The PDK used here is IHP SG13G2 with a modified .lib file: the timing, capacitance and power values were changed, while the .lef, .gds and wire RC files are unchanged. All results below are for the modified .lib, and differ from what the original PDK gives.

$ cat config.mk
export PLATFORM = ihp-sg13g2
export DESIGN_NAME = s27_scan_array
export DESIGN_NICKNAME = d
export VERILOG_FILES = /design/src/rtl/s27_scan_array.sv
export SDC_FILE = /design/constraint.sdc
export NUM_CORES = 1
export LEC_CHECK = 0
export ABC_AREA = 1
export BUFFER_PORTS_ARGS = -buffer_cell sg13g2_buf_1
export CAP_MARGIN = 20
export CORE_MARGIN = 22
export CORE_UTILIZATION = 50
export CTS_CLUSTER_SIZE = 8
export DETAILED_ROUTE_END_ITERATION = 16
export LIB_FILES = /design/modified/sg13g2_stdcell_typ_1p20V_25C.lib
export PLACE_DENSITY = 0.81
export SYNTH_ARGS = -nofsm -noshare
export SYNTH_HDL_FRONTEND = slang
export SYNTH_SLANG_ARGS = --single-unit
$ cat constraint.sdc
create_clock -name CLK -period 1.3 [get_ports CLK]
set_input_delay 0.065 -clock CLK [delete_from_list [all_inputs] [get_ports CLK]]
set_output_delay 0.065 -clock CLK [all_outputs]
set_load 0.01 [all_outputs]
$ cat src/rtl/s27_scan_array.sv
// Array of N_CH s27 benchmark channels whose 3*N_CH state flops form one scan chain,
// with a shift -> launch -> capture controller for launch-on-capture delay-test runs.
// Latency: DONE rises 3*N_CH+2 edges after START is sampled; no backpressure (START ignored when not IDLE).
//
// Ports:
//   CLK, RSTN        rising-edge clock, asynchronous active-low reset
//   G0..G3 [N_CH]    per-channel primary inputs (bit c = channel c)
//   FREEZE           holds the flops while the controller is IDLE
//   START            requests one shift/launch/capture sequence (sampled in IDLE only)
//   SI / SO          scan-in / scan-out (SO = last chain flop)
//   G17 [N_CH]       per-channel combinational output
//   STATE_Q [3*N_CH] flop readback: [3c]=G5, [3c+1]=G6, [3c+2]=G7 of channel c
//   BUSY, DONE       sequence in progress / one-cycle completion pulse
//   MISR_SIG [16]    capture signature; only built when S27_SCAN_ARRAY_MISR_EN is defined, else 0
module s27_scan_array #(
    parameter int N_CH  = 4,
    parameter int CNT_W = 6
) (
    input  logic                CLK,
    input  logic                RSTN,
    input  logic [N_CH-1:0]     G0,
    input  logic [N_CH-1:0]     G1,
    input  logic [N_CH-1:0]     G2,
    input  logic [N_CH-1:0]     G3,
    input  logic                FREEZE,
    input  logic                START,
    input  logic                SI,
    output logic [N_CH-1:0]     G17,
    output logic                SO,
    output logic [3*N_CH-1:0]   STATE_Q,
    output logic                BUSY,
    output logic                DONE,
    output logic [15:0]         MISR_SIG
);

    localparam int CHAIN_LEN = 3 * N_CH;

    typedef enum logic [2:0] {
        ST_IDLE,
        ST_SHIFT,
        ST_LAUNCH,
        ST_CAPTURE,
        ST_DONE
    } state_t;

    state_t                 fsm_q, fsm_d;
    logic [CNT_W-1:0]       cnt_q, cnt_d;
    logic [CHAIN_LEN-1:0]   flops_q, flops_d;
    logic [CHAIN_LEN-1:0]   func_nxt;

    // Per-channel s27 gate network, evaluated bitwise across all channels.
    logic [N_CH-1:0] g5, g6, g7, g8, g9, g10, g11, g12, g13, g14, g15, g16;

    always_comb begin
        g5 = '0;
        g6 = '0;
        g7 = '0;
        for (int c = 0; c < N_CH; c++) begin
            g5[c] = flops_q[3*c];
            g6[c] = flops_q[3*c+1];
            g7[c] = flops_q[3*c+2];
        end
    end

    assign g14 = ~G0;
    assign g12 = ~(G1 | g7);
    assign g13 = ~(G2 | g12);
    assign g8  = g14 & g6;
    assign g15 = g12 | g8;
    assign g16 = G3 | g8;
    assign g9  = ~(g16 & g15);
    assign g11 = ~(g5 | g9);
    assign g10 = ~(g14 | g11);
    assign G17 = ~g11;

    always_comb begin
        func_nxt = '0;
        for (int c = 0; c < N_CH; c++) begin
            func_nxt[3*c]   = g10[c];
            func_nxt[3*c+1] = g11[c];
            func_nxt[3*c+2] = g13[c];
        end
    end

    // Controller and flop next-state. The START-accepting edge leaves the
    // flops untouched so the chain starts shifting from the IDLE contents.
    always_comb begin
        fsm_d   = fsm_q;
        cnt_d   = cnt_q;
        flops_d = flops_q;
        unique case (fsm_q)
            ST_IDLE: begin
                if (START) begin
                    fsm_d = ST_SHIFT;
                    cnt_d = CNT_W'(CHAIN_LEN - 1);
                end else if (!FREEZE) begin
                    flops_d = func_nxt;
                end
            end
            ST_SHIFT: begin
                flops_d = {flops_q[CHAIN_LEN-2:0], SI};
                if (cnt_q == '0) begin
                    fsm_d = ST_LAUNCH;
                end else begin
                    cnt_d = cnt_q - 1'b1;
                end
            end
            ST_LAUNCH: begin
                flops_d = func_nxt;
                fsm_d   = ST_CAPTURE;
            end
            ST_CAPTURE: begin
                flops_d = func_nxt;
                fsm_d   = ST_DONE;
            end
            ST_DONE: begin
                fsm_d = ST_IDLE;
            end
            default: begin
                fsm_d = ST_IDLE;
            end
        endcase
    end

    always_ff @(posedge CLK or negedge RSTN) begin
        if (!RSTN) begin
            fsm_q   <= ST_IDLE;
            cnt_q   <= '0;
            flops_q <= '0;
        end else begin
            fsm_q   <= fsm_d;
            cnt_q   <= cnt_d;
            flops_q <= flops_d;
        end
    end

    assign STATE_Q = flops_q;
    assign SO      = flops_q[CHAIN_LEN-1];
    assign BUSY    = (fsm_q == ST_SHIFT) || (fsm_q == ST_LAUNCH) || (fsm_q == ST_CAPTURE);
    assign DONE    = (fsm_q == ST_DONE);

`ifdef S27_SCAN_ARRAY_MISR_EN
    logic [15:0] misr_q, misr_d;
    logic [15:0] g17_ext;

    always_comb begin
        g17_ext = '0;
        g17_ext[N_CH-1:0] = G17;
    end

    // Signature folds the capture-cycle outputs; a fresh sequence starts from zero.
    always_comb begin
        misr_d = misr_q;
        if (fsm_q == ST_IDLE && START) begin
            misr_d = '0;
        end else if (fsm_q == ST_CAPTURE) begin
            misr_d = {misr_q[14:0], 1'b0} ^ (misr_q[15] ? 16'h002D : 16'h0000) ^ g17_ext;
        end
    end

    always_ff @(posedge CLK or negedge RSTN) begin
        if (!RSTN) begin
            misr_q <= '0;
        end else begin
            misr_q <= misr_d;
        end
    end

    assign MISR_SIG = misr_q;
`else
    assign MISR_SIG = 16'h0000;
`endif

endmodule

$ cat ihp-sg13g2_excerpts/config.mk
# Excerpt of ihp-sg13g2/config.mk
# The design's config.mk overrides what is set with ?=.
export DONT_USE_CELLS += \
sg13g2_lgcp_1 \
sg13g2_sighold \
sg13g2_slgcp_1 \
sg13g2_dfrbp_2
export IO_PLACER_V ?= Metal2
export IO_PLACER_H ?= Metal3
export MIN_ROUTING_LAYER    ?= Metal2
export MAX_ROUTING_LAYER    ?= Metal5
$ cat ihp-sg13g2_excerpts/tech.lef
# Excerpt of ihp-sg13g2/lef/sg13g2_tech.lef
LAYER Metal2
  TYPE ROUTING ;
  DIRECTION VERTICAL ;
  PITCH 0.48 ;
  WIDTH 0.20 ;
END Metal2
LAYER Metal3
  TYPE ROUTING ;
  DIRECTION HORIZONTAL ;
  PITCH 0.42 ;
  WIDTH 0.20 ;
END Metal3
LAYER Metal4
  TYPE ROUTING ;
  DIRECTION VERTICAL ;
  PITCH 0.48 ;
  WIDTH 0.20 ;
END Metal4
LAYER Metal5
  TYPE ROUTING ;
  DIRECTION HORIZONTAL ;
  PITCH 0.42 ;
  WIDTH 0.20 ;
END Metal5
# Excerpt of ihp-sg13g2/lef/sg13g2_stdcell.lef
SITE CoreSite
  CLASS CORE ;
  SIZE 0.48 BY 3.78 ;
END CoreSite
$ cat ihp-sg13g2_excerpts/setRC.tcl
# Excerpt of ihp-sg13g2/setRC.tcl
# Resistance in kohm and capacitance in pF, per um of wire. Final timing uses extracted values instead.
set_layer_rc -layer Metal2 -resistance 2.53519E-03 -capacitance 1.69121E-04
set_layer_rc -layer Metal3 -resistance 1.54329E-03 -capacitance 1.82832E-04
set_layer_rc -layer Metal4 -resistance 6.31424E-04 -capacitance 1.66454E-04
set_layer_rc -layer Metal5 -resistance 6.84051E-04 -capacitance 8.57431E-05
set_wire_rc -signal -resistance 2.07259E-03 -capacitance 1.73072E-04
set_wire_rc -clock -resistance 2.48603E-03 -capacitance 1.44812E-04
$ cat ihp-sg13g2_excerpts/modified/cells.lib
/* modified .lib (not the original values) */
/* Excerpt of the modified library that the flow read. It holds, for a selection of cell families,
   the type with the most total area after synthesis of the first run. It also covers part of the
   worst setup path after layout of the first run. Delay tables are given for some arcs of that
   path, cut to the rows and columns near its slews and loads. Where several tables fit an arc's
   edges, the slowest sets its delay; tables that set no delay on this path are left out. The other
   tables are samples, cut to their first index points. Other cells, attributes and tables are
   omitted. */
/* /design/modified/sg13g2_stdcell_typ_1p20V_25C.lib (modified) */
library (sg13g2_stdcell_typ_1p20V_25C) {
  delay_model : table_lookup;
  capacitive_load_unit (1,pf);
  leakage_power_unit : "1pW";
  time_unit : "1ns";
  voltage_unit : "1V";
  nom_voltage : 1.2;
  power_lut_template (POWER_7x7ds1) {
    variable_1 : input_transition_time;
    variable_2 : total_output_net_capacitance;
  }
  lu_table_template (TIMING_DELAY_7x7ds1) {
    variable_1 : input_net_transition;
    variable_2 : total_output_net_capacitance;
  }
  power_lut_template (passive_POWER_7x1ds1) {
    variable_1 : input_transition_time;
  }
  cell (sg13g2_a21oi_1) {
    area : 9.072;
    cell_leakage_power : 116.767;
    pin (Y) {
      direction : "output";
      function : "!((A1*A2)+B1)";
      timing () {
        related_pin : "A1";
        timing_sense : negative_unate;
        timing_type : combinational;
        cell_rise (TIMING_DELAY_7x7ds1) {
          index_1 ("0.0186, 0.0966, 0.174");
          index_2 ("0.001, 0.0234");
          values ( \
            "0.0755254, 0.287712", \
            "0.116963, 0.339971", \
            "0.139646, 0.383908" \
          );
        }
      }
    }
    pin (A1) {
      direction : "input";
      capacitance : 0.00346601;
    }
    pin (A2) {
      direction : "input";
      capacitance : 0.00350691;
    }
    pin (B1) {
      direction : "input";
      capacitance : 0.00331003;
    }
  }
  cell (sg13g2_and3_1) {
    area : 12.7008;
    cell_leakage_power : 183.328;
    pin (X) {
      direction : "output";
      function : "(A*B*C)";
      timing () {
        related_pin : "A";
        timing_sense : positive_unate;
        timing_type : combinational;
        cell_rise (TIMING_DELAY_7x7ds1) {
          index_1 ("0.0186, 0.0966");
          index_2 ("0.001, 0.0234, 0.039");
          values ( \
            "0.130356, 0.239987, 0.303733", \
            "0.176465, 0.286836, 0.351" \
          );
        }
      }
    }
    pin (A) {
      direction : "input";
      capacitance : 0.00248501;
    }
    pin (B) {
      direction : "input";
      capacitance : 0.00246412;
    }
    pin (C) {
      direction : "input";
      capacitance : 0.00247203;
    }
  }
  cell (sg13g2_buf_1) {
    area : 7.2576;
    cell_leakage_power : 153.341;
    pin (X) {
      direction : "output";
      function : "A";
      timing () {
        related_pin : "A";
        timing_sense : positive_unate;
        timing_type : combinational;
        cell_fall (TIMING_DELAY_7x7ds1) {
          index_1 ("0.0186, 0.0966");
          index_2 ("0.0234, 0.039");
          values ( \
            "0.119759, 0.158479", \
            "0.157771, 0.196564" \
          );
        }
      }
    }
    pin (A) {
      direction : "input";
      capacitance : 0.00224076;
    }
  }
  cell (sg13g2_dfrbpq_1) {
    area : 48.9888;
    cell_leakage_power : 571.778;
    pin (Q) {
      direction : "output";
      function : "IQ";
      timing () {
        related_pin : "CLK";
        timing_sense : non_unate;
        timing_type : rising_edge;
        cell_rise (TIMING_DELAY_7x7ds1) {
          index_1 ("0.0186, 0.0966, 0.174");
          index_2 ("0.001, 0.0234, 0.039");
          values ( \
            "0.200079, 0.283592, 0.339036", \
            "0.24817, 0.332419, 0.388012", \
            "0.281027, 0.36512, 0.420699" \
          );
        }
      }
    }
    pin (CLK) {
      direction : "input";
      capacitance : 0.0026312;
      internal_power () {
        rise_power (passive_POWER_7x1ds1) {
          index_1 ("0.0186, 0.0966, 0.174");
          values ( \
            "0.00872697, 0.0084218, 0.00844265" \
          );
        }
      }
    }
    pin (D) {
      direction : "input";
      capacitance : 0.00134864;
    }
    pin (RESET_B) {
      direction : "input";
      capacitance : 0.00483233;
    }
    ff (IQ,IQN) {
      clear : "RESET_B'";
      clocked_on : "CLK";
      next_state : "D";
    }
  }
  cell (sg13g2_inv_1) {
    area : 5.4432;
    cell_leakage_power : 101.435;
    pin (Y) {
      direction : "output";
      function : "!(A)";
      timing () {
        related_pin : "A";
        timing_sense : negative_unate;
        timing_type : combinational;
        cell_fall (TIMING_DELAY_7x7ds1) {
          index_1 ("0.0186, 0.0966");
          index_2 ("0.001, 0.0234");
          values ( \
            "0.0222699, 0.080806", \
            "0.0444463, 0.131992" \
          );
        }
      }
    }
    pin (A) {
      direction : "input";
      capacitance : 0.00298215;
    }
  }
  cell (sg13g2_nand2_1) {
    area : 7.2576;
    cell_leakage_power : 102.369;
    pin (Y) {
      direction : "output";
      function : "!(A*B)";
      internal_power () {
        related_pin : "B";
        rise_power (POWER_7x7ds1) {
          index_1 ("0.0186, 0.0966");
          index_2 ("0.001, 0.0234, 0.039");
          values ( \
            "0.0013427, 0.00144426, 0.00142727", \
            "0.0012377, 0.00135056, 0.00135414" \
          );
        }
      }
    }
    pin (A) {
      direction : "input";
      capacitance : 0.00251076;
    }
    pin (B) {
      direction : "input";
      capacitance : 0.00259096;
    }
  }
  cell (sg13g2_nand3_1) {
    area : 9.072;
    pin (Y) {
      direction : "output";
      function : "!(A*B*C)";
      timing () {
        related_pin : "C";
        timing_sense : negative_unate;
        timing_type : combinational;
        cell_fall (TIMING_DELAY_7x7ds1) {
          index_1 ("0.0186, 0.0966, 0.174");
          index_2 ("0.001, 0.0234");
          values ( \
            "0.0645807, 0.21754", \
            "0.093669, 0.252852", \
            "0.112875, 0.282707" \
          );
        }
      }
    }
    pin (A) {
      direction : "input";
      capacitance : 0.0025054;
    }
    pin (B) {
      direction : "input";
      capacitance : 0.00261826;
    }
    pin (C) {
      direction : "input";
      capacitance : 0.00259188;
    }
  }
  cell (sg13g2_nor2_1) {
    area : 7.2576;
    cell_leakage_power : 150.921;
    pin (Y) {
      direction : "output";
      function : "!(A+B)";
      timing () {
        related_pin : "A";
        timing_sense : negative_unate;
        timing_type : combinational;
        cell_rise (TIMING_DELAY_7x7ds1) {
          index_1 ("0.0186, 0.0966");
          index_2 ("0.001, 0.0234, 0.039");
          values ( \
            "0.050757, 0.20923, 0.317862", \
            "0.0793888, 0.246888, 0.355886" \
          );
        }
      }
    }
    pin (A) {
      direction : "input";
      capacitance : 0.00285824;
    }
    pin (B) {
      direction : "input";
      capacitance : 0.00274392;
    }
  }
  cell (sg13g2_o21ai_1) {
    area : 9.072;
    cell_leakage_power : 165.898;
    pin (Y) {
      direction : "output";
      function : "!((A1+A2)*B1)";
      timing () {
        related_pin : "B1";
        timing_sense : negative_unate;
        timing_type : combinational;
        when : "(!A1 * A2)";
        cell_fall (TIMING_DELAY_7x7ds1) {
          index_1 ("0.0186, 0.0966, 0.174");
          index_2 ("0.001, 0.0234");
          values ( \
            "0.0283952, 0.116642", \
            "0.0477264, 0.153362", \
            "0.0579915, 0.184752" \
          );
        }
      }
      internal_power () {
        related_pin : "B1";
        rise_power (POWER_7x7ds1) {
          index_1 ("0.0186, 0.0966");
          index_2 ("0.001, 0.0234");
          values ( \
            "0.00198506, 0.00258703", \
            "0.00180529, 0.00231037" \
          );
        }
      }
    }
    pin (A1) {
      direction : "input";
      capacitance : 0.00316926;
    }
    pin (A2) {
      direction : "input";
      capacitance : 0.00314016;
    }
    pin (B1) {
      direction : "input";
      capacitance : 0.00301705;
    }
  }
  cell (sg13g2_tielo) {
    area : 7.2576;
    cell_leakage_power : 65.9467;
    pin (L_LO) {
      direction : "output";
      function : "0";
    }
  }
  cell (sg13g2_xnor2_1) {
    area : 14.5152;
    cell_leakage_power : 280.464;
    pin (Y) {
      direction : "output";
      function : "!(A^B)";
      timing () {
        related_pin : "A";
        timing_sense : non_unate;
        timing_type : combinational;
        cell_rise (TIMING_DELAY_7x7ds1) {
          index_1 ("0.0186, 0.0966, 0.174");
          index_2 ("0.001, 0.0234");
          values ( \
            "0.055484, 0.190143", \
            "0.0835766, 0.222955", \
            "0.101028, 0.251294" \
          );
        }
      }
    }
    pin (A) {
      direction : "input";
      capacitance : 0.00522826;
    }
    pin (B) {
      direction : "input";
      capacitance : 0.00473213;
    }
  }
}
The following results are with the modified .lib, not the original.
# ---- Yosys cells after proc, flatten, opt, wreduce, memory -nomap -nowiden
# Cells that the tools add are included.
dict set report word_totals {
  out_inout_bits 35
  inputBits 21
  ff_bits 21
}
dict set report op_classes {
  bitwise 15
  mux 9
  n_eq_ne 9
  addsub 1
  reduce_logical 10
}
# cell count
set op_table {}
lappend op_table {{one-hot mux 12 bit (3 select lines)} 1}
lappend op_table {{NOT 4 bit} 7}
lappend op_table {{2-to-1 mux 12 bit} 2}
lappend op_table {{bitwise OR 4 bit} 6}
lappend op_table {{2-to-1 mux 6 bit} 2}
lappend op_table {{one-hot mux 3 bit (4 select lines)} 1}
lappend op_table {{one-hot mux 6 bit (2 select lines)} 1}
lappend op_table {{inequality test 2 bit, second input constant} 5}
lappend op_table {{bitwise AND 4 bit} 2}
lappend op_table {{== test 3 x 2 -> 1 bit, second input constant} 2}
lappend op_table {{logical NOT 6 bit} 1}
lappend op_table {{2-to-1 mux 3 bit} 2}
lappend op_table {{AND reduction 3 bit} 2}
lappend op_table {{subtractor 6 x 1 -> 6 bit, second input constant} 1}
lappend op_table {{== test 3 x 1 -> 1 bit, second input constant} 1}
lappend op_table {{== test 3 bit, second input constant} 1}
lappend op_table {{logical NOT 3 bit} 1}
lappend op_table {{nonzero test 3 bit} 1}
lappend op_table {{logical OR 1 bit} 2}
lappend op_table {{AND reduction 2 bit} 1}
lappend op_table {{nonzero test 2 bit} 1}
lappend op_table {{OR reduction 2 bit} 1}

# ---- Logic depth before layout (Yosys ltp)
# Gate-level depths: netlist of the first run.
dict set report depth {
  depth_word 12
  depth_mapped 9
  mapped_depth_nobuf 8
}

# ---- Least setup slack after synthesis of the first run
# No wires, ideal clock.
dict set report synth_timing {
  path_type {reg2reg}
  from {reg cnt_q[0]}
  to {reg cnt_q[2]}
  slack_ns 0.230
  path_buffers 1
  stages_incl_launch_ff 8
  arrival_ns 0.916
  synth_period_minus_slack_ns 1.070
  t_required_ns 1.146
  path_cell_list {dfrbpq_1 > nor2_2 > nand4_1 > o21ai_1 > buf_4 > nand2_2 > nand2_1 > nand2_1}
}
dict set report synth_via {
  elab_chain_len 3
}
# element line_no
set synth_lines {}
lappend synth_lines {{start: declaration} 47} ;# logic [CNT_W-1:0] cnt_q, cnt_d;
lappend synth_lines {{start signal: assignment} 132} ;# cnt_q <= cnt_d;
lappend synth_lines {{subtractor 6 x 1 -> 6 bit or logical NOT 6 bit (tied branches)} {105, 102}}
lappend synth_lines {{2-to-1 mux 6 bit or inequality test 2 bit (tied branches)} -}
lappend synth_lines {{one-hot mux 6 bit (2 select lines) or AND reduction 3 bit (tied branches)} -}
# Parallel ways exist; a longest one is shown, timed or not. The select of a mux whose other input is x is not followed.
# A chain may end at the register's enable or synchronous reset.

# ---- Worst setup path in the final report of the first run
dict set report layout_timing {
  from {reg fsm_q[0]}
  to {reg flops_q[11] (netlist: STATE_Q[11])}
}
dict set report layout_via {
  elab_chain_len 4
}
# element line_no
set layout_lines {}
lappend layout_lines {{start: declaration} 46} ;# state_t fsm_q, fsm_d;
lappend layout_lines {{start signal: assignment} 131} ;# fsm_q <= fsm_d;
lappend layout_lines {{== test 3 x 2 -> 1 bit} 91} ;# unique case (fsm_q)
lappend layout_lines {{OR reduction 2 bit (no source line)} -}
lappend layout_lines {{nonzero test 3 bit (no source line)} -}
lappend layout_lines {{AND reduction 3 bit (no source line)} -}
lappend layout_lines {{end signal: assignment} 133} ;# flops_q <= flops_d;
lappend layout_lines {{end: declaration} 48} ;# logic [CHAIN_LEN-1:0] flops_q, flops_d;
# Parallel ways exist; a longest one is shown, timed or not.

# ---- The excerpt's cells in the synthesized netlist of the first run
# cell_type count total_area_um2
set synth_cell_usage {}
lappend synth_cell_usage {dfrbpq_1 21 1028.8}
lappend synth_cell_usage {nand2_1 38 275.8}
lappend synth_cell_usage {o21ai_1 28 254.0}
lappend synth_cell_usage {nand3_1 24 217.7}
lappend synth_cell_usage {inv_1 36 196.0}
lappend synth_cell_usage {buf_1 17 123.4}
lappend synth_cell_usage {a21oi_1 5 45.4}
lappend synth_cell_usage {xnor2_1 2 29.0}
lappend synth_cell_usage {nor2_1 2 14.5}
lappend synth_cell_usage {and3_1 1 12.7}
lappend synth_cell_usage {tielo 1 7.3}
lappend synth_cell_usage {{types not in the excerpt (11)} 20 215.9}
lappend synth_cell_usage {total 195 2420.4}

# ---- Cell delays on the worst setup path of the routed design of the first run
# Loads are pin plus wire capacitance. Wire resistance can move a delay away from a plain table lookup.
dict set report layout_launch {
  path_type {reg2reg}
  launch_clock_arrival_ns 0.2243
}
# cell_type arc edges wire_delay_in_ns in_slew_ns load_cap_pF cell_delay_ns
set layout_path_arcs {}
lappend layout_path_arcs {dfrbpq_1 CLK->Q rise->rise 0.0000 0.0689 0.0176 0.2933}
lappend layout_path_arcs {nand3_1 C->Y rise->fall 0.0002 0.1016 0.0156 0.1991}
lappend layout_path_arcs {buf_2 A->X fall->fall 0.0002 0.1706 0.0182 0.1603}
lappend layout_path_arcs {buf_1 A->X fall->fall 0.0001 0.0490 0.0248 0.1378}
lappend layout_path_arcs {o21ai_1 A2->Y fall->rise 0.0004 0.0921 0.0044 0.1034}
lappend layout_path_arcs {inv_1 A->Y rise->fall 0.0000 0.0816 0.0052 0.0558}
lappend layout_path_arcs {o21ai_1 B1->Y fall->rise 0.0000 0.0372 0.0039 0.0396}
lappend layout_path_arcs {o21ai_1 B1->Y rise->fall 0.0000 0.0759 0.0029 0.0512}
dict set report layout_path_end {
  arrival_ns 1.2657
  t_required_ns 1.3813
  slack_ns 0.1157
}

The following results are with the modified .lib, not the original.
==> results of run 1 <==
[Yosys cell counts, types with 2 or more instances]
cell type,instances
nand3_1,24
nand2b_1,4
nor2_1,2
inv_1,36
xnor2_1,2
o21ai_1,28
dfrbpq_1,21
buf_2,4
buf_4,3
nand2_1,38
buf_1,17
a21oi_1,5
nand2_2,2
[metrics by stage]
step	area (sq um)	utilization [%]	setup slack, ns	instances
finish	2840	60.3	0.116	252
global placement	2730	58.0	0.120	240
detailed placement	2730	58.0	0.0854	240
floorplan	2530	-	0.230	210
global route	2840	60.3	0.0113	252
CTS	2800	59.6	0.0490	248
[flip-flops by register name, summed over array words and instances (netlist names)]
register	cells
STATE_Q	12
cnt_q	6
fsm_q	3
[power by group through the flow]
stage | clock (mW) | combinational, mW | sequential (mW)
detailed placement | 0 | 1.34 | 1.17
CTS | 0.247 | 1.34 | 1.16
global placement | 0 | 1.31 | 1.17
floorplan | 0 | 0.926 | 1.20
finish | 0.243 | 1.37 | 1.16
global route | 0.274 | 1.57 | 1.19
[final timing paths]
kind | start | end | slack, ns | cells after the start
min in group asynchronous | RSTN | STATE_Q[1]$_DFFE_PN0P_ | 0.20 | 1
setup / recovery | fsm_q[0]$_DFFE_PN0P_ | STATE_Q[11]$_DFFE_PN0P_ | 0.12 | 7
max in group asynchronous | RSTN | STATE_Q[11]$_DFFE_PN0P_ | 0.78 | 2
setup reg to reg | fsm_q[0]$_DFFE_PN0P_ | STATE_Q[11]$_DFFE_PN0P_ | 0.12 | 7
hold reg to reg | cnt_q[4]$_DFFE_PN0P_ | cnt_q[4]$_DFFE_PN0P_ | 0.39 | 2
hold / removal | G2[1] | STATE_Q[5]$_DFFE_PN0P_ | 0.09 | 4
[layer usage]
layer | track usage, % | wire, um | up-vias
Metal2 | 13.3 | 2400 | 530
Metal4 | 0 | 70 | 0
Metal3 | 9.29 | 2370 | 20
Metal5 | 0 | 0 | -
Metal1 | - | - | 707
[layout make-up]
type                    count  area, sq um
flip-flops and latches     21         1030
fillers                   283         1870
repair buffers             58          434
inverters                  37          209
tie cells                  16          116
multi-input cells         112          978
clock buffers               8         72.6
[timing repair]
action | CTS | global route
resized for setup | 0 | 3
setup buffers | 0 | 4
setup endpoints to repair | 0 | 13
[logic make-up after synthesis]
family,count (synthesis)
other,1
xor gates and xnor gates,3
DFF,21
AOI/OAI and AO/OA,33
and+or+nand+nor,76
buffers and inverters,61
[worst max-delay path: cells and delay by family (launching register included)]
kind                   cells  cell delay, ns
AOI/OAI and AO/OA          3            0.19
buffers and inverters      3            0.36
DFF                        1            0.29
and+or+nand+nor            1            0.20
==> metrics.csv, run 1 <==
metric,value,unit
status,completed,
period_share,91.1,%
htreeDepth,2,
detail-route-antenna-nets,0,
start_util,51.5,%
fin_setup_tns,0,ns
cts_tree,built,
grt_start_max_net_pins,9,
die_y,114,um
cp_slowest_cell,dfrbpq_1,
antenna_cells,0,
clock_latency,0.22,ns
finalPower,2.77,mW
synthDistinctLibCells,22,
cts-buffers-inserted,5,
drt-total-wl,4840,um
crit_top_cell,o21ai_1,
slew_violations,0,
io_pins,56,
drc,0,
dieArea,12900,sq um
ys_warn_count,1,
die_w,114,um
clockPowerShare,8.8,%
hold_class,input pin to register,
fin_crit,1.18,ns
synth_xor_area_share,1.80,%
num_tap_cells,0,
hpwl,4040,um
startpoint_type,register,
cts-root-buf,buf_2,
clk_pin_slew,0.07,ns
avgRoutedWirePerCell,19.2,um
drive_above_1_share,8.33,%
synth_top_area_share,42.5,%
port-buffer-count,39,
ys_ff_latch,21,
grt_pass1_vias,1303,
most-common-layout-cells,"buf_1 (51), nand2_1 (37), inv_1 (35)",
yosysSeqAreaShare,42.5,%
hold_ws,0.0888,ns
ctsHoldBuffers,0,
netlist_top_cells_area,"dfrbpq_1 (43%), nand2_1 (11%), o21ai_1 (10%)",
max-slew-margin-rel,90.8,%
p_int,1.66,mW
synth_comb_area_leader,simple AND/OR/NAND/NOR gates,
p_sw_share,40.2,%
synthFlopType,dfrbpq_1,
first_pass_iters,4,
place.gp.congestion,0.525,
hold_violations,0,
crit_path_max_fanout,6,
syn-cell-area,2420,sq um
antenna_found_initial,0,
setup_viol,0,
clock_skew,0.00422,ns
drtIter0Drc,52,
syn_to_final_growth,17.2,%
overflow,0,
crit_path_max_incr_delay,0.29,ns
grt_pass1_wl,7800,um
maxCapViolations,0,
critPathRequiredTime,1.38,ns
cp.arrival,1.27,ns
num_rows,18,
yosys.area.top_type,dfrbpq_1,
synth_compound_area_share,12.4,%
p_leak,147,nW
vias,1257,
num-nets-final,272,
synth_cells,195,
clockBufferDepth,2,
p_sw,1.11,mW
path_class,register to register,
power_frac_comb,49.3,%
power_density,976,nW/um^2
fmax,0.844,GHz
vdd_drop_max,13.3,mV
final_common_cell,buf_1,
rsz0062_at_grt,false,
cp_cell_sequence,"nand3_1, buf_2, buf_1, o21ai_1, inv_1, o21ai_1, o21ai_1",
yosys.area_share.simple,26.1,%
core_area,4700,sq um
fanout_violations,0,
vias_per_cell,4.99,
cts.sinks,21,
grtUsageTotal,5.53,%
synth_mux_area_share,0,%
power_frac_seq,41.9,%
syn_avg_cell_area,12.4,sq um
critPathCaptureType,register,
worst_pin_slew,0.230,ns
Power figures use the tool's default switching activity.
==> inputs of run 2 (changes only) <==
Settings changed: CORE_UTILIZATION 50 to 46, PLACE_DENSITY 0.81 to 0.78.
Clock period 1.3 ns to 1.05 ns, I/O delays scaled along.
The following results are with the modified .lib, not the original.
==> metrics.csv, run 2 (synthesis gave the netlist of run 1 again) <==
metric,value,unit,change
cts-buffers-inserted,5,,unchanged
p_leak,162,nW,was 147 nW
start_util,46.8,%,was 51.5%
critPathCaptureType,register,,unchanged
ctsHoldBuffers,0,,unchanged
rsz0062_at_grt,true,,was false
hold_ws,0.0959,ns,was 0.0888 ns
grt_pass1_vias,1373,,was 1303
dp.cells,263,,was 240
wl_metal4,38,um,was 70 um
violations,negative setup slack,,
cp_top_family,simple AND/OR/NAND/NOR gates,,was buffers and inverters
critPathBufInv,0,,was 3
num_tap_cells,0,,unchanged
fin_ws,-0.0528,ns,was 0.116 ns
avgRoutedWirePerCell,19.0,um,was 19.2 um
hpwl,4260,um,was 4040 um
vdd_drop_max,7.98,mV,was 13.3 mV
worst_pin_slew,0.236,ns,was 0.230 ns
critPathRequiredTime,1.12,ns,was 1.38 ns
setup_viol,9,,was 0
hold_depth,4,,unchanged
cp_cell_sequence,"nor2_2, nand4_1, o21ai_1, nand2_2, nand2_1, nand2_1",,"was nand3_1, buf_2, buf_1, o21ai_1, inv_1, o21ai_1, o21ai_1"
cp_slowest_cell,dfrbpq_2,,was dfrbpq_1
clk_pin_slew,0.05,ns,was 0.07 ns
max-slew-margin-rel,90.6,%,was 90.8%
multi_input_area,1020,sq um,was 978 sq um
cp.arrival,1.17,ns,was 1.27 ns
num-nets-final,296,,was 272
fin_crit,1.10,ns,was 1.18 ns
detail-route-antenna-nets,0,,unchanged
clockBufferDepth,2,,unchanged
pre_cts_ws,-0.0684,ns,was 0.0854 ns
fanout_violations,0,,unchanged
largest_reg_flops,12,,unchanged
placed_area,2950,sq um,was 2730 sq um
grt_start_max_net_pins,9,,unchanged
first_pass_iters,4,,unchanged
crit_path_max_incr_delay,0.25,ns,was 0.29 ns
period_share,105,%,was 91.1%
num_rows,19,,was 18
cts_tree,built,,unchanged
final_common_cell,buf_1,,unchanged
fill_cells,302,,was 283
status,"finished, violations left",,was completed
grt_pass1_wl,8500,um,was 7800 um
clock_skew,0.00503,ns,was 0.00422 ns
rr_startpoint,cnt_q[1]$_DFFE_PN0P_,,was fsm_q[0]$_DFFE_PN0P_
dieArea,13600,sq um,was 12900 sq um
clock_latency,0.22,ns,about the same
drtIter0Drc,66,,was 52
startpoint_type,register,,unchanged
vias,1330,,was 1257
design_area,3240,sq um,was 2840 sq um
vias_per_cell,4.82,,was 4.99
overflow,0,,unchanged
path_class,register to register,,unchanged
drive_above_1_share,17.0,%,was 8.33%
crit_path_max_fanout,6,,unchanged
cts.sinks,21,,unchanged
register_area,1040,sq um,was 1030 sq um
final_cells,276,,was 252
fmax,0.907,GHz,was 0.844 GHz
syn_to_final_growth,33.9,%,was 17.2%
drt-total-wl,5230,um,was 4840 um
cts-root-buf,buf_4,,was buf_2
die_w,117,um,was 114 um
slew_violations,0,,unchanged
metal2Wirelength,2930,um,was 2400 um
metal3WireLength,2270,um,was 2370 um
fin_util,62.7,%,was 60.3%
drc,0,,unchanged
worstRegToRegCells,6,,was 7
crit_cells,6,,was 7
antenna_cells,0,,unchanged
htreeDepth,2,,unchanged
most-common-layout-cells,"buf_1 (66), inv_1 (35), o21ai_1 (28)",,"was buf_1 (51), nand2_1 (37), inv_1 (35)"
crit_top_cell,nand2_1,,was o21ai_1
port-buffer-count,39,,unchanged
place.gp.congestion,0.555,,was 0.525
hold_start,G2[1],,unchanged
hold_class,input pin to register,,unchanged
power_density,1250,nW/um^2,was 976 nW/um^2
io_pins,56,,unchanged
core_area,5170,sq um,was 4700 sq um
fin_setup_tns,-0.242,ns,was 0 ns
die_y,117,um,was 114 um
maxCapViolations,0,,unchanged
antenna_found_initial,0,,unchanged
crit_start,cnt_q[1]$_DFFE_PN0P_,,was fsm_q[0]$_DFFE_PN0P_
hold_violations,0,,unchanged
grtUsageTotal,5.60,%,was 5.53%
finalPower,4.06,mW,was 2.77 mW
[run 2: cell count changes in the layout (fill, tap and decap cells not counted), moves of 2 or more]
cell,delta
buf_4,+7
inv_2,+2
buf_1,+15
dfrbpq_2,+5
buf_8,+8
dfrbpq_1,-5
nand2_2,+11
buf_2,-9
nand2_1,-11
[run 2: path summary, 6_finish.rpt]
path | end | slack (ns)
worst max-delay path | cnt_q[3]$_DFFE_PN0P_ | -0.05
worst min-delay path | STATE_Q[5]$_DFFE_PN0P_ | 0.1
worst max register to register | cnt_q[3]$_DFFE_PN0P_ | -0.05
worst min register to register | cnt_q[5]$_DFFE_PN0P_ | 0.40
max in group asynchronous | STATE_Q[11]$_DFFE_PN0P_ | 0.60
min in group asynchronous | cnt_q[1]$_DFFE_PN0P_ | 0.24
[run 2: per-layer routing]
layer | global-route usage, % | vias to the layer above | share of wire, %
Metal3 | 8.56 | 12 | 43
Metal5 | 0 | - | 0
Metal1 | - | 756 | -
Metal2 | 14.7 | 562 | 56
Metal4 | 0 | 0 | 0.73
[run 2: area by class of cell]
cell class              count  share of cell area [%]
tie cells                  16                    3.58
clock buffers               5                    2.24
clock inverters             3                   0.504
multi-input cells         112                    31.5
inverters                  37                    6.94
flip-flops and latches     21                    32.0
repair buffers             82                    23.2
[run 2: repair_timing]
| action | CTS | global route |
|---|---|---|
| resized for setup | 9 | 27 |
| setup endpoints to repair | 20 | 24 |
| pin swaps | 5 | 8 |
| setup buffers | 3 | 2 |
[run 2: power by group]
part	internal [mW]	switching, mW	total (mW)
combinational	1.00	1.25	2.26
sequential	1.32	0.134	1.45
clock	0.164	0.190	0.354
[run 2: worst register-to-register path: stages, from the launching register on]
cell and delay [ns]:
dfrbpq_2 0.25, nor2_2 0.08, nand4_1 0.14, o21ai_1 0.18
nand2_2 0.19, nand2_1 0.07, nand2_1 0.06
==> inputs of run 3 (changes only) <==
Settings changed: GPL_ROUTABILITY_DRIVEN set to 0.
Clock period 1.05 ns to 0.9 ns, I/O delays scaled along.
The following results are with the modified .lib, not the original.
==> metrics.csv, run 3 (synthesis gave the netlist of run 1 again) <==
metric,value,unit,change
syn_to_final_growth,40.4,%,was 33.9%
p_sw,1.91,mW,was 1.58 mW
path_class,register to register,,unchanged
setup_viol,22,,was 9
critPathRequiredTime,0.96,ns,was 1.12 ns
htreeDepth,2,,unchanged
p_sw_share,37.7,%,was 38.8%
final_common_cell,buf_1,,unchanged
pre_cts_ws,-0.186,ns,was -0.0684 ns
clockPowerShare,8.2,%,was 8.7%
critPathCaptureType,register,,unchanged
final_cells,284,,was 276
dp.cells,264,,was 263
fin_setup_tns,-3.11,ns,was -0.242 ns
vdd_drop_max,13.8,mV,was 7.98 mV
drt-total-wl,5550,um,was 5230 um
ctsHoldBuffers,0,,unchanged
rsz0062_at_grt,true,,unchanged
grt_pass1_vias,1355,,was 1373
power_frac_seq,33.7,%,was 35.7%
antenna_found_initial,0,,unchanged
io_pins,56,,unchanged
hold_violations,0,,unchanged
cts.sinks,21,,unchanged
most-common-layout-cells,"buf_1 (64), inv_1 (29), nand2_1 (29)",,"was buf_1 (66), inv_1 (35), o21ai_1 (28)"
p_leak,161,nW,was 162 nW
clockBufferDepth,2,,unchanged
cts-root-buf,buf_4,,unchanged
avgRoutedWirePerCell,19.5,um,was 19.0 um
num_tap_cells,0,,unchanged
num_rows,19,,unchanged
slew_violations,0,,unchanged
metal2_usage,15.3,%,was 14.7%
overflow,0,,unchanged
drtIter0Drc,65,,was 66
antenna_cells,0,,unchanged
fill_cells,270,,was 302
drive_above_1_share,23.9,%,was 17.0%
violations,negative setup slack,,unchanged
cp_cell_sequence,"inv_4, nand3_1, buf_8, buf_8, buf_8, o21ai_1, inv_1, o21ai_1, o21ai_1",,"was nor2_2, nand4_1, o21ai_1, nand2_2, nand2_1, nand2_1"
hpwl,4450,um,was 4260 um
hold_ws,0.0942,ns,was 0.0959 ns
port-buffer-count,39,,unchanged
finalPower,5.08,mW,was 4.06 mW
core_area,5170,sq um,unchanged
period_share,122,%,was 105%
grt_pass1_wl,8450,um,was 8500 um
max-slew-margin-rel,93.8,%,was 90.6%
status,"finished, violations left",,unchanged
maxCapViolations,0,,unchanged
design_area,3400,sq um,was 3240 sq um
hold_class,input pin to register,,unchanged
clock_skew,0.00164,ns,was 0.00503 ns
fanout_violations,0,,unchanged
crit_path_max_fanout,6,,unchanged
grt_start_max_net_pins,9,,unchanged
power_frac_comb,58.0,%,was 55.6%
grt-busiest-layer,Metal2,,unchanged
worst_pin_slew,0.155,ns,was 0.236 ns
use_metal4,0,%,unchanged
fin_crit,1.10,ns,about the same
die_w,117,um,unchanged
grtUsageTotal,5.65,%,was 5.60%
drc,0,,unchanged
dieArea,13600,sq um,unchanged
start_util,46.8,%,unchanged
placed_area,3000,sq um,was 2950 sq um
clk_pin_slew,0.05,ns,about the same
cp_slowest_cell,dfrbpq_2,,unchanged
fin_ws,-0.195,ns,was -0.0528 ns
startpoint_type,register,,unchanged
multi_input_area,1020,sq um,unchanged
p_int,3.16,mW,was 2.48 mW
cp_top_family,buffers and inverters,,was simple AND/OR/NAND/NOR gates
num-nets-final,304,,was 296
crit_path_max_incr_delay,0.26,ns,was 0.25 ns
cts-buffers-inserted,5,,unchanged
cts_tree,built,,unchanged
grtUsagemetal3,8.25,%,was 8.56%
critPathBufInv,5,,was 0
power_density,1490,nW/um^2,was 1250 nW/um^2
detail-route-antenna-nets,0,,unchanged
vias,1368,,was 1330
vias_per_cell,4.82,,about the same
cp.arrival,1.16,ns,was 1.17 ns
fin_util,65.7,%,was 62.7%
die_y,117,um,unchanged
register_area,1050,sq um,was 1040 sq um
clock_latency,0.21,ns,was 0.22 ns
largest_reg_flops,12,,unchanged
fmax,0.913,GHz,was 0.907 GHz
first_pass_iters,4,,unchanged
run 3: cell types whose count changed in the layout (fill, tap and decap cells not counted), moves of 2 or more:
cell | before | now
buf_1 | 66 | 64
inv_1 | 35 | 29
nand2_2 | 14 | 11
buf_2 | 6 | 13
buf_8 | 8 | 12
dfrbpq_2 | 5 | 11
nand2_1 | 26 | 29
inv_2 | 3 | 8
dfrbpq_1 | 16 | 10
run 3: area by class of cell:
class / count / area share (%)
clock buffer: 6 / 2.40
tie: 16 / 3.42
clock inverter: 2 / 0.320
timing repair buffer: 90 / 26.1
inverter: 37 / 6.89
sequential: 21 / 30.9
multi-input combinational: 112 / 30.1
run 3: timing repair:
action	CTS	global route
resized for setup	24	26
pin swaps	12	10
endpoints found under the setup margin	26	26
setup buffers	8	5
run 3: final timing paths:
| kind | start | end | slack [ns] | cells after the start |
|---|---|---|---|---|
| worst max-delay path | fsm_q[2]$_DFFE_PN0P_ | STATE_Q[5]$_DFFE_PN0P_ | -0.20 | 9 |
| worst min-delay path | G2[3] | STATE_Q[11]$_DFFE_PN0P_ | 0.09 | 4 |
| worst max register to register | fsm_q[2]$_DFFE_PN0P_ | STATE_Q[5]$_DFFE_PN0P_ | -0.20 | 9 |
| worst min register to register | STATE_Q[4]$_DFFE_PN0P_ | STATE_Q[4]$_DFFE_PN0P_ | 0.40 | 2 |
| max in group asynchronous | RSTN | STATE_Q[6]$_DFFE_PN0P_ | 0.55 | 2 |
| min in group asynchronous | RSTN | cnt_q[0]$_DFFE_PN0P_ | 0.13 | 1 |
run 3: routing by layer:
metal,vias up,routed length [um]
Metal1,772,-
Metal3,20,2280
Metal5,-,0
Metal4,0,126
Metal2,576,3130
run 3: worst reg2reg max path, delay by kind of cell (launching register included):
family / cells / stage delay, ns
flops: 1 / 0.26
compound gates: 3 / 0.17
buf+inv: 5 / 0.41
simple gates: 1 / 0.13
run 3: power by group through the flow:
stage	combinational (mW)	sequential (mW)	clock, mW
floorplan	1.49	1.75	0
global placement	2.30	1.69	0
detailed placement	2.37	1.69	0
CTS	2.66	1.68	0.428
global route	3.26	1.75	0.470
finish	2.95	1.71	0.419
